File: config.mk
export PLATFORM = asap7
export DESIGN_NAME = fetch_sequencer_flat
export DESIGN_NICKNAME = d
export VERILOG_FILES = /design/src/rtl/fetch_sequencer_if.sv /design/src/rtl/fetch_sequencer.sv /design/src/flat_wrapper.sv
export SDC_FILE = /design/constraint.sdc
export NUM_CORES = 1
export LEC_CHECK = 0
export ABC_AREA = 1
export BUFFER_PORTS_ARGS = -buffer_cell BUFx2_ASAP7_75t_R
export CAP_MARGIN = 20
export CORE_MARGIN = 2
export CORE_UTILIZATION = 55
export CORNER = TC
export CTS_CLUSTER_DIAMETER = 50
export CTS_CLUSTER_SIZE = 12
export DETAILED_ROUTE_END_ITERATION = 8
export PLACE_DENSITY = 0.84
export SLEW_MARGIN = 20
export SYNTH_ARGS = -nofsm -noshare
export SYNTH_HDL_FRONTEND = slang
export SYNTH_SLANG_ARGS = --single-unit
File: constraint.sdc
# times in ps, capacitances in fF
create_clock -name clk -period 730 [get_ports clk]
set_input_delay 146 -clock clk [delete_from_list [all_inputs] [get_ports clk]]
set_output_delay 146 -clock clk [all_outputs]
set_load 0.5 [all_outputs]
File: src/rtl/fetch_sequencer_if.sv
// Instruction-memory read bus between the fetch sequencer and instruction memory.
// The master drives the request and address; the slave returns ack and data.
interface fetch_sequencer_if;
   logic        mem_rd;
   logic [15:0] mem_addr;
   logic        mem_ack;
   logic [15:0] mem_rdata;

   modport master (output mem_rd, mem_addr, input mem_ack, mem_rdata);
   modport slave  (input mem_rd, mem_addr, output mem_ack, mem_rdata);
endinterface

File: src/rtl/fetch_sequencer.sv
// Fetch stage: reads one instruction word per cycle group into IR.
// Then emits beats T0..T3, advances or redirects PC, and stops on HALT.
module fetch_sequencer #(
   parameter logic [15:0] RESET_PC    = 16'h0000,
   parameter logic [4:0]  HALT_OPCODE = 5'b11111
) (
   input  logic                      clk,
   input  logic                      rst,
   fetch_sequencer_if.master         mem,
   input  logic                      pc_load,
   input  logic [15:0]               pc_target,
   output logic [15:0]               IR,
   output logic [15:0]               PC,
   output logic                      T0,
   output logic                      T1,
   output logic                      T2,
   output logic                      T3,
   output logic                      halted,
   output logic [15:0]               instr_count
);

   typedef enum logic [6:0] {
      IDLE  = 7'b0000001,
      FETCH = 7'b0000010,
      S_T0  = 7'b0000100,
      S_T1  = 7'b0001000,
      S_T2  = 7'b0010000,
      S_T3  = 7'b0100000,
      HALT  = 7'b1000000
   } state_t;

   state_t      state_q, state_d;
   logic [15:0] pc_q, pc_d;
   logic [15:0] ir_q, ir_d;
   logic [15:0] cnt_q, cnt_d;
   logic        halted_q, halted_d;
   logic        mem_rd_q, mem_rd_d;
   logic [3:0]  beat_q, beat_d;

   always_comb begin
      state_d  = state_q;
      pc_d     = pc_q;
      ir_d     = ir_q;
      cnt_d    = cnt_q;
      halted_d = halted_q;
      case (state_q)
         IDLE:  state_d = FETCH;
         FETCH: begin
            if (mem.mem_ack) begin
               ir_d    = mem.mem_rdata;
               state_d = S_T0;
            end
         end
         S_T0:  state_d = S_T1;
         S_T1:  state_d = S_T2;
         S_T2:  state_d = S_T3;
         S_T3: begin
            cnt_d = cnt_q + 16'd1;
            // HALT wins over a redirect; PC keeps pointing at the HALT word
            if (ir_q[15:11] == HALT_OPCODE) begin
               state_d  = HALT;
               halted_d = 1'b1;
            end else if (pc_load) begin
               pc_d    = pc_target;
               state_d = FETCH;
            end else begin
               pc_d    = pc_q + 16'd1;
               state_d = FETCH;
            end
         end
         HALT:    state_d = HALT;
         default: state_d = IDLE;
      endcase
   end

   // Outputs are registered from the next state so they are glitch-free.
   always_comb begin
      mem_rd_d = (state_d == FETCH);
      beat_d   = {state_d == S_T3, state_d == S_T2, state_d == S_T1, state_d == S_T0};
   end

   always_ff @(posedge clk) begin
      if (rst) begin
         state_q  <= IDLE;
         pc_q     <= RESET_PC;
         ir_q     <= 16'h0000;
         cnt_q    <= 16'h0000;
         halted_q <= 1'b0;
         mem_rd_q <= 1'b0;
         beat_q   <= 4'b0000;
      end else begin
         state_q  <= state_d;
         pc_q     <= pc_d;
         ir_q     <= ir_d;
         cnt_q    <= cnt_d;
         halted_q <= halted_d;
         mem_rd_q <= mem_rd_d;
         beat_q   <= beat_d;
      end
   end

   assign mem.mem_rd   = mem_rd_q;
   assign mem.mem_addr = pc_q;
   assign IR           = ir_q;
   assign PC           = pc_q;
   assign T0           = beat_q[0];
   assign T1           = beat_q[1];
   assign T2           = beat_q[2];
   assign T3           = beat_q[3];
   assign halted       = halted_q;
   assign instr_count  = cnt_q;

endmodule
File: src/flat_wrapper.sv
// flat-port wrapper written by rule: the top's interface ports become plain ports
module fetch_sequencer_flat 
#(
   parameter logic [15:0] RESET_PC    = 16'h0000,
   parameter logic [4:0]  HALT_OPCODE = 5'b11111
)
  (clk, rst, pc_load, pc_target, IR, PC, T0, T1, T2, T3, halted, instr_count, mem_mem_rd, mem_mem_addr, mem_mem_ack, mem_mem_rdata);
  fetch_sequencer_if mem_i ();
  input  logic clk;
  input  logic rst;
  input  logic pc_load;
  input  logic [15:0] pc_target;
  output logic [15:0] IR;
  output logic [15:0] PC;
  output logic T0;
  output logic T1;
  output logic T2;
  output logic T3;
  output logic halted;
  output logic [15:0] instr_count;
  output wire logic [$bits(mem_i.mem_rd)-1:0] mem_mem_rd;
  output wire logic [$bits(mem_i.mem_addr)-1:0] mem_mem_addr;
  input wire logic [$bits(mem_i.mem_ack)-1:0] mem_mem_ack;
  input wire logic [$bits(mem_i.mem_rdata)-1:0] mem_mem_rdata;
  assign mem_mem_rd = mem_i.mem_rd;
  assign mem_mem_addr = mem_i.mem_addr;
  assign mem_i.mem_ack = mem_mem_ack;
  assign mem_i.mem_rdata = mem_mem_rdata;
  fetch_sequencer #(.RESET_PC(RESET_PC), .HALT_OPCODE(HALT_OPCODE)) u_core (.clk(clk), .rst(rst), .mem(mem_i), .pc_load(pc_load), .pc_target(pc_target), .IR(IR), .PC(PC), .T0(T0), .T1(T1), .T2(T2), .T3(T3), .halted(halted), .instr_count(instr_count));
endmodule
# Yosys cells after proc, flatten, opt, wreduce, memory -nomap -nowiden
# Index checks and enable logic that the tools add are counted.
[totals]
register_bits = 61
output_inout_bits = 70
elab_cells = 30
[op_classes]
addsub = 2
eq_ne = 13
mux = 4
bitwise = 1
reduce_logical = 3
[op_table]
columns = ["op", "count"]
rows = [
  ["$pmux W7 S7", 1],
  ["$add A16 B1 Y16 const B", 2],
  ["$mux W16", 1],
  ["$eq A7 B2 Y1 const B", 2],
  ["$eq A7 B3 Y1 const B", 2],
  ["$eq A7 B4 Y1 const B", 2],
  ["$eq A7 B5 Y1 const B", 2],
  ["$eq A7 B6 Y1 const B", 2],
  ["$mux W7", 2],
  ["$eq A7 B1 Y1 const B", 1],
  ["$eq A7 B7 Y1 const B", 1],
  ["$reduce_and A2 Y1", 3],
  ["$eq A5 B5 Y1 const B", 1],
  ["$not A1 Y1", 1],
]

# Logic depth before layout (Yosys ltp)
# Gate-level depths: netlist (run 1).
[logic_depth]
depth_word = 4
mapped_depth = 8
depth_no_buf = 8

# Least setup slack after synthesis (run 1)
# OpenSTA, ideal clock, no wires.
[synth_path]
path_kind = "input-to-reg"
from = "input port pc_load"
to = "register u_core.pc_q[15] (netlist: u_core.PC[15])"
t_arrival_ps = 296.1
required_time_ps = 708.5
setup_slack_ps = 412.4
path_stages = 6
cell_sequence = "BUFx2 INVx1 BUFx2 OA21x2 OAI21x1 AOI21x1"
[synth_between]
elab_chain_len = 1
[synth_rtl]
columns = ["item", "line", "rtl"]
rows = [
  ["from (decl)", "flat_wrapper.sv:11", "input logic pc_load;"],
  ["$mux W16", "fetch_sequencer.sv:63", "end else if (pc_load) begin"],
  ["to (signal assigned)", "fetch_sequencer.sv:93", "pc_q <= pc_d;"],
  ["to (decl)", "fetch_sequencer.sv:33", "logic [15:0] pc_q, pc_d;"],
]
# No other way between the ends.
# A chain may end at the register's enable or synchronous reset.

# Worst setup path in the final report (run 1)
[layout_path]
from = "input port pc_load"
to = "register u_core.pc_q[9] (netlist: u_core.PC[9])"
# The elaborated chain is that of the path after synthesis.

==> flow_summary_export.csv, run 1 <==
group,metric,value,unit
clocking,htreeDepth,2,
layout,nFillCells,525,
place,place_congestion,0.569,
timing,relSlewSlack,0.253,
layout,mostFrequentLayoutCells,"110 x BUFx2, 62 x INVx1, 56 x DFFHQNx1",
die,die_area,186,sq um
die,initial_core_util,0.564,
die,coreArea,90.3,sq um
power,leakagePower,52.5,nW
power,p_per_area,2760,mW/mm^2
global_route,grt_overflow,0,
place,post-dp-hpwl,898,microns
routing,via_per_inst,6.30,
logic_synthesis,syn_area,50.9,sq um
clocking,insertion_delay,61,ps
setup_path,timing.rr.end,"u_core.PC[4]",
routing,wire_per_inst,1.84,microns
logic_synthesis,syn-instance-count,428,
timing,slew_viol_final,0,
power,peakVddDrop,0.00108,V
global_route,grt_use_total,0.0727,
clocking,cts_tree,"done",
timing,post-route-period-util,0.493,
timing,worstMarginPinSlew,239,ps
routing,drc,0,
logic_synthesis,synth-seq-cells,56,
timing,rsz0062_at_grt,"no",
die,fp.dieH,13.6,microns
routing,wl,1070,microns
setup_path,cp-startpoint,"pc_load",
flow_run,drv_cap,0,
layout,finalInstanceArea,59.0,sq um
logic_synthesis,synth_seq_area_share,0.321,
timing,hold_viol_final,0,
logic_synthesis,ys_types,32,
clocking,cts_root_buffer,"BUFx2",
logic_synthesis,synth_nets,464,
timing,worst_slack,370,ps
clocking,cts_buffer_depth,2,
layout,drive_gt1_frac,0.326,
clocking,numCtsBuffers,5,
clocking,cts-resized-gates,0,
timing,setup_violations,0,
timing,max_freq,2780,MHz
setup_path,rrSetupSlack,389,ps
setup_path,cp_max_fo,24,
timing,final.min_clock_period,360,ps
setup_path,reg2reg_from,"u_core.state_q[3]",
clocking,cts_sinks,56,
worst_hold_path,hp-class,"flop to flop",
global_route,grt_pass1_wl,1760,microns
clocking,cts_setup_buffers,0,
layout,syn2layout_area_growth,15.8,%
routing,drt_iter0_markers,76,
layout,final_common_cell,"BUFx2",
worst_hold_path,hold_depth,1,
place,place_area,58.2,sq um
timing,whs,51.4,ps
logic_synthesis,yosysWarnings,1,
routing,dr.pass1.iters,4,
clocking,clkSlewWorstSetupHoldPaths,53,ps
status,outcome,"completed",
die,die_w,13.6,microns
setup_path,crit_type,"input port to flop",
timing,setup_tns,0,ps
setup_path,cp-start-kind,"input port",
power,p_total,163,uW
setup_path,endpoint_kind,"flop",
place,place_ws,307,ps
setup_path,required,776,ps
global_route,grt_pass1_vias,3650,
setup_path,crit_end,"u_core.PC[9]",
die,io_pins,106,
routing,ant_nets,0,
timing,skew,7.11,ps
routing,num_vias,3665,
setup_path,reg2reg_depth,7,
layout,antenna_cells,0,
setup_path,arrival,406,ps
logic_synthesis,avgSynthCellArea,0.119,sq um
die,fp-row-count,35,
layout,nets,547,
global_route,grt_start_max_net_pins,38,
clocking,holdBufCountCts,0,
place,io_buffers,105,
## kinds of logic after synthesis
kind of cell	after synthesis	synth area share
AOI/OAI and AO/OA	111	0.250
DFF	56	0.321
buffers and inverters	97	0.109
and+or+nand+nor	163	0.317
xor gates and xnor gates	1	0.00315
## per-stage QoR
step | std cells | util
5_1_grt | 582 | 0.653
6_report | 582 | 0.653
3_3_place_gp | 574 | 0.644
2_1_floorplan | 428 | -
4_1_cts | 582 | 0.653
3_5_place_dp | 574 | 0.644
## worst min-delay path by stage
| stage | startpoint | endpoint |
|---|---|---|
| CTS | u_core.IR[1] | u_core.IR[1] |
| global route | u_core.IR[1] | u_core.IR[1] |
| global placement | u_core.IR[2] | u_core.IR[2] |
| floorplan | u_core.IR[0] | u_core.IR[0] |
| finish | u_core.IR[15] | u_core.IR[15] |
| detailed placement | u_core.IR[6] | u_core.IR[6] |
## layout make-up
cell class | count | area (sq um) | share of cell area
clock buffer | 7 | 0.685 | 0.0116
sequential | 56 | 16.3 | 0.277
timing repair buffer | 106 | 7.74 | 0.131
tap | 70 | 2.04 | 0.0346
clock inverter | 1 | 0.117 | 0.00198
multi-input combinational | 275 | 29.0 | 0.492
inverter | 67 | 3.03 | 0.0514
## flip-flops by register name, indices dropped and copies added (netlist names)
| register | count |
|---|---|
| u_core.instr_count | 16 |
| u_core.state_q | 7 |
| u_core.halted | 1 |
| u_core.IR | 16 |
| u_core.PC | 16 |
## cells in the mapped netlist, drive strengths merged
cell    count  share of area
AND3       11          0.019
OA21       14          0.028
NAND2      58           0.11
AO21       10          0.017
NOR3        6          0.019
OA22        1         0.0029
AOI211      3          0.010
OAI21      40          0.092
AND5        1         0.0023
INV        67          0.059
OA211       2         0.0046
BUF        30          0.050
NAND3       6          0.019
DFFHQN     56           0.32
OR4         4         0.0083
NOR2       60           0.11
OR3         3         0.0052
XOR2        1         0.0031
AND2       13          0.023
OR2         1         0.0017
AOI221      1         0.0040
AOI21      40          0.092
## routing by layer
layer	global-route usage	up-vias	wire, microns	part of all wire
M3	0.146	220	496	0.46
M2	0.141	1875	374	0.35
M7	0	-	0	0
M5	0.0208	0	51	0.048
M4	0.0476	62	150	0.14
M1	-	1508	-	-
M6	0	0	0	0
## critical path, cell delays in order
cell	delay [ps]
BUFx2	42
INVx1	99
NAND2x1	46
NOR2x1	22
AOI21x1	16
OAI21x1	13
NOR2x1	17
## where the power goes
group	total, mW	internal, mW	switching [mW]
clock	0.0466	0.0163	0.0303
sequential	0.0950	0.0930	0.00196
combinational	0.0211	0.00941	0.0117
total	0.163	0.119	0.0439
No activity file was read; power rests on OpenSTA's default activity.
==> run 2: changes to the inputs <==
--- a/config.mk
+++ b/config.mk
@@ -9,12 +9,12 @@
 export BUFFER_PORTS_ARGS = -buffer_cell BUFx2_ASAP7_75t_R
 export CAP_MARGIN = 20
 export CORE_MARGIN = 2
-export CORE_UTILIZATION = 55
+export CORE_UTILIZATION = 49
 export CORNER = TC
 export CTS_CLUSTER_DIAMETER = 50
 export CTS_CLUSTER_SIZE = 12
 export DETAILED_ROUTE_END_ITERATION = 8
-export PLACE_DENSITY = 0.84
+export PLACE_DENSITY = 0.8
 export SLEW_MARGIN = 20
 export SYNTH_ARGS = -nofsm -noshare
 export SYNTH_HDL_FRONTEND = slang
==> constraint.sdc (replaced) <==
# times in ps, capacitances in fF
create_clock -name clk -period 294 [get_ports clk]
set_input_delay 58.8 -clock clk [delete_from_list [all_inputs] [get_ports clk]]
set_output_delay 58.8 -clock clk [all_outputs]
set_load 0.5 [all_outputs]
==> run 2 against run 1 <==
  * Combinational power grew to 2.5 times the previous value
  * Sequential share of layout area is 0.50 points lower
  * Flip-flop and latch count stayed put
  * Register-to-register slack worse by 370 ps
  * Critical path depth is 1 higher
  * Clock power is 130% higher
  * Clock skew is 0.071 ps higher
  * Wire length is 3.4% higher
  * Worst hold slack worse by 40 ps
  * Final cell count is 2.4% higher
  * Clock-buffer cell count stayed put
  * First-iteration DRC count is 13% lower
==> flow_summary_export.csv, run 2 (synthesis gave the netlist of run 1 again) <==
group,metric,value,unit
clocking,htreeDepth,2,
layout,nets,557,
setup_path,reg2reg_depth,8,
setup_path,path_cells,"NAND2x2 -> NOR2x1 -> NAND2x1 -> INVx1 -> NAND2x1 -> BUFx6f -> OAI21x1 -> AOI21x1",
global_route,grt_start_max_net_pins,38,
clocking,cts_setup_buffers,0,
place,place_congestion,0.593,
setup_path,slowest_delay,82,ps
routing,drt_iter0_markers,66,
global_route,grt_pass1_vias,3714,
global_route,grt_use_total,0.0676,
layout,syn2layout_area_growth,17.9,%
status,outcome,"completed",
die,die_area,201,sq um
layout,drive_gt1_frac,0.339,
timing,setup_tns,0,ps
timing,setup_violations,0,
power,p_total,397,uW
timing,slew_viol_final,0,
die,fp.dieH,14.2,microns
clocking,clkSlewWorstSetupHoldPaths,51,ps
routing,wl,1110,microns
flow_run,drv_cap,0,
setup_path,crit_end,"u_core.IR[0]",
timing,hold_viol_final,0,
clocking,cts_buffer_depth,2,
clocking,holdBufCountCts,0,
routing,wire_per_inst,1.86,microns
clocking,insertion_delay,60,ps
setup_path,crit_type,"flop to flop",
clocking,cts_root_buffer,"BUFx2",
die,die_w,14.2,microns
timing,final.min_clock_period,278,ps
die,fp-row-count,37,
routing,ant_nets,0,
timing,post-route-period-util,0.946,
global_route,grt_pass1_wl,1780,microns
setup_path,endpoint_kind,"flop",
clocking,cts-resized-gates,0,
setup_path,reg2reg_from,"u_core.state_q[4]",
setup_path,cp-start-kind,"flop",
power,peakVddDrop,0.00273,V
layout,final_util,0.595,
timing,relSlewSlack,0.677,
die,io_pins,106,
clocking,numCtsBuffers,5,
setup_path,required,339,ps
layout,final_common_cell,"BUFx2",
layout,mostFrequentLayoutCells,"111 x BUFx2, 62 x INVx1, 56 x DFFHQNx1",
global_route,grt_overflow,0,
routing,num_vias,3734,
timing,max_freq,3590,MHz
timing,skew,7.18,ps
clocking,cts_tree,"done",
routing,via_per_inst,6.27,
routing,dr.pass1.iters,3,
setup_path,arrival,323,ps
setup_path,rrSetupSlack,16,ps
setup_path,cp_common_cell,"NAND2x1",
die,coreArea,101,sq um
power,leakagePower,54.4,nW
die,initial_core_util,0.505,
clocking,cts_sinks,56,
setup_path,cp-startpoint,"u_core.state_q[4]",
worst_hold_path,hp-class,"input port to flop",
layout,antenna_cells,0,
place,io_buffers,105,
setup_path,timing.rr.end,"u_core.IR[0]",
power,p_per_area,6620,mW/mm^2
place,post-dp-hpwl,929,microns
setup_path,cp_max_fo,20,
routing,drc,0,
setup_path,cp_slowest_cell,"DFFHQNx1",
timing,rsz0062_at_grt,"no",
timing,worstMarginPinSlew,103,ps
## run 2: changes by cell type in the layout (fill, tap and decap cells not counted)
cell | previous run | this run
BUFx3 | 1 | 8
BUFx6f | 0 | 3
BUFx2 | 110 | 111
BUFx4f | 1 | 0
INVx3 | 0 | 1
INVx6 | 1 | 0
## run 2: stage by stage
step	instance area [sq um]	setup slack [ps]	std cells	hold slack, ps
global route	60.1	2.06	596	7.44
global placement	59.3	33.5	588	52.9
finish	60.1	15.8	596	11.4
detailed placement	59.3	26.8	588	53.0
floorplan	50.9	20.4	428	51.4
CTS	60.1	18.4	596	10.0
## run 2: metal layers
| metal | share of wire | wire, microns | up-vias | global-route usage |
|---|---|---|---|---|
| M1 | - | - | 1528 | - |
| M2 | 0.37 | 408 | 1945 | 0.139 |
| M3 | 0.45 | 499 | 205 | 0.129 |
| M4 | 0.14 | 156 | 56 | 0.0463 |
| M5 | 0.041 | 46 | 0 | 0.0175 |
| M6 | 0 | 0 | 0 | 0 |
| M7 | 0 | 0 | - | 0 |
## run 2: critical path, delay by kind of cell, from the launching register on
kind	cells	cell delay [ps]
AOI/OAI and AO/OA	2	33
DFF	1	82
buffers and inverters	2	49
and+or+nand+nor	4	93
## run 2: how the worst min path moves through the flow
stage / end / start / cells past startpoint / slack, ps
after detailed placement: u_core.IR[10] / u_core.IR[10] / 1 / 53
after global routing: u_core.IR[3] / mem_mem_rdata[3] / 3 / 7
final: u_core.PC[0] / pc_target[0] / 3 / 11
after global placement: u_core.IR[1] / u_core.IR[1] / 1 / 53
after floorplan: u_core.IR[0] / u_core.IR[0] / 1 / 51
after CTS: u_core.IR[4] / mem_mem_rdata[4] / 3 / 10
## run 2: final cells by class
| type | instances | area, sq um |
|---|---|---|
| Clock buffer | 7 | 0.642 |
| Clock inverter | 1 | 0.0729 |
| Fill cell | 566 | 40.8 |
| Inverter | 67 | 3.03 |
| Multi-Input combinational cell | 275 | 29.0 |
| Sequential cell | 56 | 16.3 |
| Tap cell | 74 | 2.16 |
| Timing Repair Buffer | 116 | 8.79 |
## run 2: power by group
| group | leakage (nW) | switching (mW) | internal (mW) |
|---|---|---|---|
| sequential | 12.3 | 0.00487 | 0.231 |
| clock | 0.793 | 0.0714 | 0.0366 |
| combinational | 41.3 | 0.0295 | 0.0240 |
| total | 54.4 | 0.106 | 0.292 |
==> run 3: changes to the inputs <==
--- a/config.mk
+++ b/config.mk
@@ -5,17 +5,17 @@
 export SDC_FILE = /design/constraint.sdc
 export NUM_CORES = 1
 export LEC_CHECK = 0
-export ABC_AREA = 1
 export BUFFER_PORTS_ARGS = -buffer_cell BUFx2_ASAP7_75t_R
 export CAP_MARGIN = 20
 export CORE_MARGIN = 2
-export CORE_UTILIZATION = 49
+export CORE_UTILIZATION = 47
 export CORNER = TC
 export CTS_CLUSTER_DIAMETER = 50
 export CTS_CLUSTER_SIZE = 12
 export DETAILED_ROUTE_END_ITERATION = 8
-export PLACE_DENSITY = 0.8
+export PLACE_DENSITY = 0.79
 export SLEW_MARGIN = 20
 export SYNTH_ARGS = -nofsm -noshare
 export SYNTH_HDL_FRONTEND = slang
 export SYNTH_SLANG_ARGS = --single-unit
+export TNS_END_PERCENT = 10
==> run 3 against run 2 <==
  * Die area decreased by 8.2%
  * Highest routed layer unchanged
  * Clock power increased by 53%
  * Critical path type unchanged
  * Critical endpoint is now u_core.instr_count[14]
  * Global-route usage decreased by 0.26 points
  * Register-to-register slack got worse by 6 ps
  * Final cell count decreased by 11%
  * Clock-buffer cell count unchanged
  * Sequential power about the same
  * Worst hold slack improved by 6.1 ps
  * Wire length decreased by 9.2%
  * Largest cell class unchanged
  * First-iteration DRC count increased by 23%
==> flow_summary_export.csv, run 3 <==
group,metric,value,unit
status,outcome,"completed",
setup_path,endpoint_kind,"flop",
setup_path,cp-start-kind,"flop",
clocking,htreeDepth,2,
logic_synthesis,yosysWarnings,1,
timing,hold_viol_final,0,
place,place_congestion,0.573,
logic_synthesis,synth.area.top_cells,"DFFHQNx1 38%, AO21x1 7.5%, INVx1 6.2%",
timing,setup_violations,0,
timing,max_freq,3520,MHz
timing,worstMarginPinSlew,106,ps
die,initial_core_util,0.497,
layout,nFillCells,481,
power,leakagePower,55.3,nW
logic_synthesis,synth_seq_area_share,0.377,
clocking,cts_sinks,56,
timing,post-route-period-util,0.967,
clocking,cts_tree,"done",
routing,drt_iter0_markers,81,
flow_run,drv_cap,0,
die,die_area,185,sq um
timing,relSlewSlack,0.669,
clocking,cts-resized-gates,0,
worst_hold_path,hp-class,"input port to flop",
routing,wl,1010,microns
logic_synthesis,ys_types,27,
setup_path,arrival,336,ps
logic_synthesis,synth.most_common_cell,"INVx1",
power,peakVddDrop,0.00295,V
logic_synthesis,syn_area,43.3,sq um
setup_path,crit_type,"flop to flop",
routing,drc,0,
routing,via_per_inst,6.61,
clocking,insertion_delay,63,ps
timing,final.min_clock_period,284,ps
clocking,cts_root_buffer,"BUFx2",
routing,ant_nets,0,
logic_synthesis,syn-instance-count,363,
place,post-dp-hpwl,821,microns
layout,mostFrequentLayoutCells,"110 x BUFx2, 61 x INVx1, 55 x DFFHQNx1",
routing,dr.pass1.iters,4,
die,fp.dieH,13.6,microns
layout,final_common_cell,"BUFx2",
logic_synthesis,synth_nets,399,
timing,whs,17.5,ps
setup_path,required,346,ps
clocking,cts_buffer_depth,2,
global_route,grt_use_total,0.0650,
logic_synthesis,async_flop_share,0,
timing,slew_viol_final,0,
global_route,grt_pass1_wl,1580,microns
layout,antenna_cells,0,
layout,nets,498,
die,coreArea,87.2,sq um
clocking,cts_setup_buffers,0,
clocking,clkSlewWorstSetupHoldPaths,56,ps
logic_synthesis,avgSynthCellArea,0.119,sq um
global_route,grt_overflow,0,
layout,syn2layout_area_growth,24.3,%
setup_path,cp_max_fo,9,
die,io_pins,106,
routing,wire_per_inst,1.90,microns
logic_synthesis,synth_top_cell_area_share,0.377,
timing,setup_tns,0,ps
logic_synthesis,synth-seq-cells,56,
die,die_w,13.6,microns
logic_synthesis,synth_flop_cell,"DFFHQNx1",
place,io_buffers,105,
layout,drive_gt1_frac,0.421,
routing,num_vias,3509,
timing,skew,8.88,ps
timing,rsz0062_at_grt,"no",
global_route,grt_start_max_net_pins,26,
logic_synthesis,synth_common_cells,"61 x INVx1, 56 x DFFHQNx1, 37 x AO21x1",
die,fp-row-count,34,
clocking,numCtsBuffers,5,
logic_synthesis,yosysTopAreaCell,"DFFHQNx1",
power,p_per_area,8400,mW/mm^2
clocking,holdBufCountCts,0,
global_route,grt_pass1_vias,3294,
run 3: cell types whose count changed in the layout (fill, tap and decap cells not counted), sizes merged, moves of 7 or more:
| cell | change |
|---|---|
| OA211 | +16 |
| OR3 | +11 |
| AOI21 | -30 |
| AO21 | +27 |
| XNOR2 | +9 |
| NAND2 | -39 |
| OAI21 | -27 |
| OR2 | +7 |
| NOR2 | -51 |
| BUF | +12 |
run 3: power by group:
part	internal (mW)	switching [mW]
combinational	0.0280	0.0254
sequential	0.231	0.00282
clock	0.0872	0.0773
run 3: per-layer routing:
layer	routed length (microns)	part of all wire	track usage
M2	366	0.36	0.130
M3	481	0.48	0.132
M4	103	0.10	0.0302
M5	56	0.056	0.0247
M6	0	0	0
M7	0	0	0
run 3: final cells by class:
cell class	instances	area, sq um	share of cell area
Multi-Input combinational cell	210	21.7	0.402
Sequential cell	56	16.3	0.304
Timing Repair Buffer	128	9.84	0.183
Inverter	61	2.67	0.0496
Tap cell	68	1.98	0.0368
Clock buffer	7	1.24	0.0230
Clock inverter	1	0.102	0.00190
run 3: cells by family after synthesis:
family	after synthesis	synth area share
AOI/OAI and AO/OA	98	0.241
xor gates and xnor gates	11	0.0410
buffers and inverters	97	0.124
DFF	56	0.377
and+or+nand+nor	101	0.217
run 3: worst paths after layout:
path | slack (ps) | endpoint | depth (start not counted) | from
hold / removal | 17 | u_core.PC[13] | 3 | pc_target[13]
setup reg to reg | 10 | u_core.instr_count[14] | 6 | u_core.state_q[1]
hold reg to reg | 65 | u_core.PC[15] | 1 | u_core.PC[15]
setup / recovery | 10 | u_core.instr_count[14] | 6 | u_core.state_q[1]
run 3: through the flow:
stage          setup WS [ps]  area, sq um  utilization  cells  total power [mW]
3_3_place_gp            16.7         52.4        0.600    523             0.297
5_1_grt                 1.06         53.8        0.617    531             0.462
6_report                9.83         53.8        0.617    531             0.452
4_1_cts                 1.70         53.7        0.616    531             0.452
3_5_place_dp            9.19         52.4        0.600    523             0.298
2_1_floorplan          0.132         43.3            -    363             0.280
run 3: critical path: stages, from the launching register on:
cell and delay [ps]:
DFFHQNx1 76, AND4x1 46, AND4x1 36, BUFx3 29, AND5x1 43, XNOR2x2 25, AND2x2 19
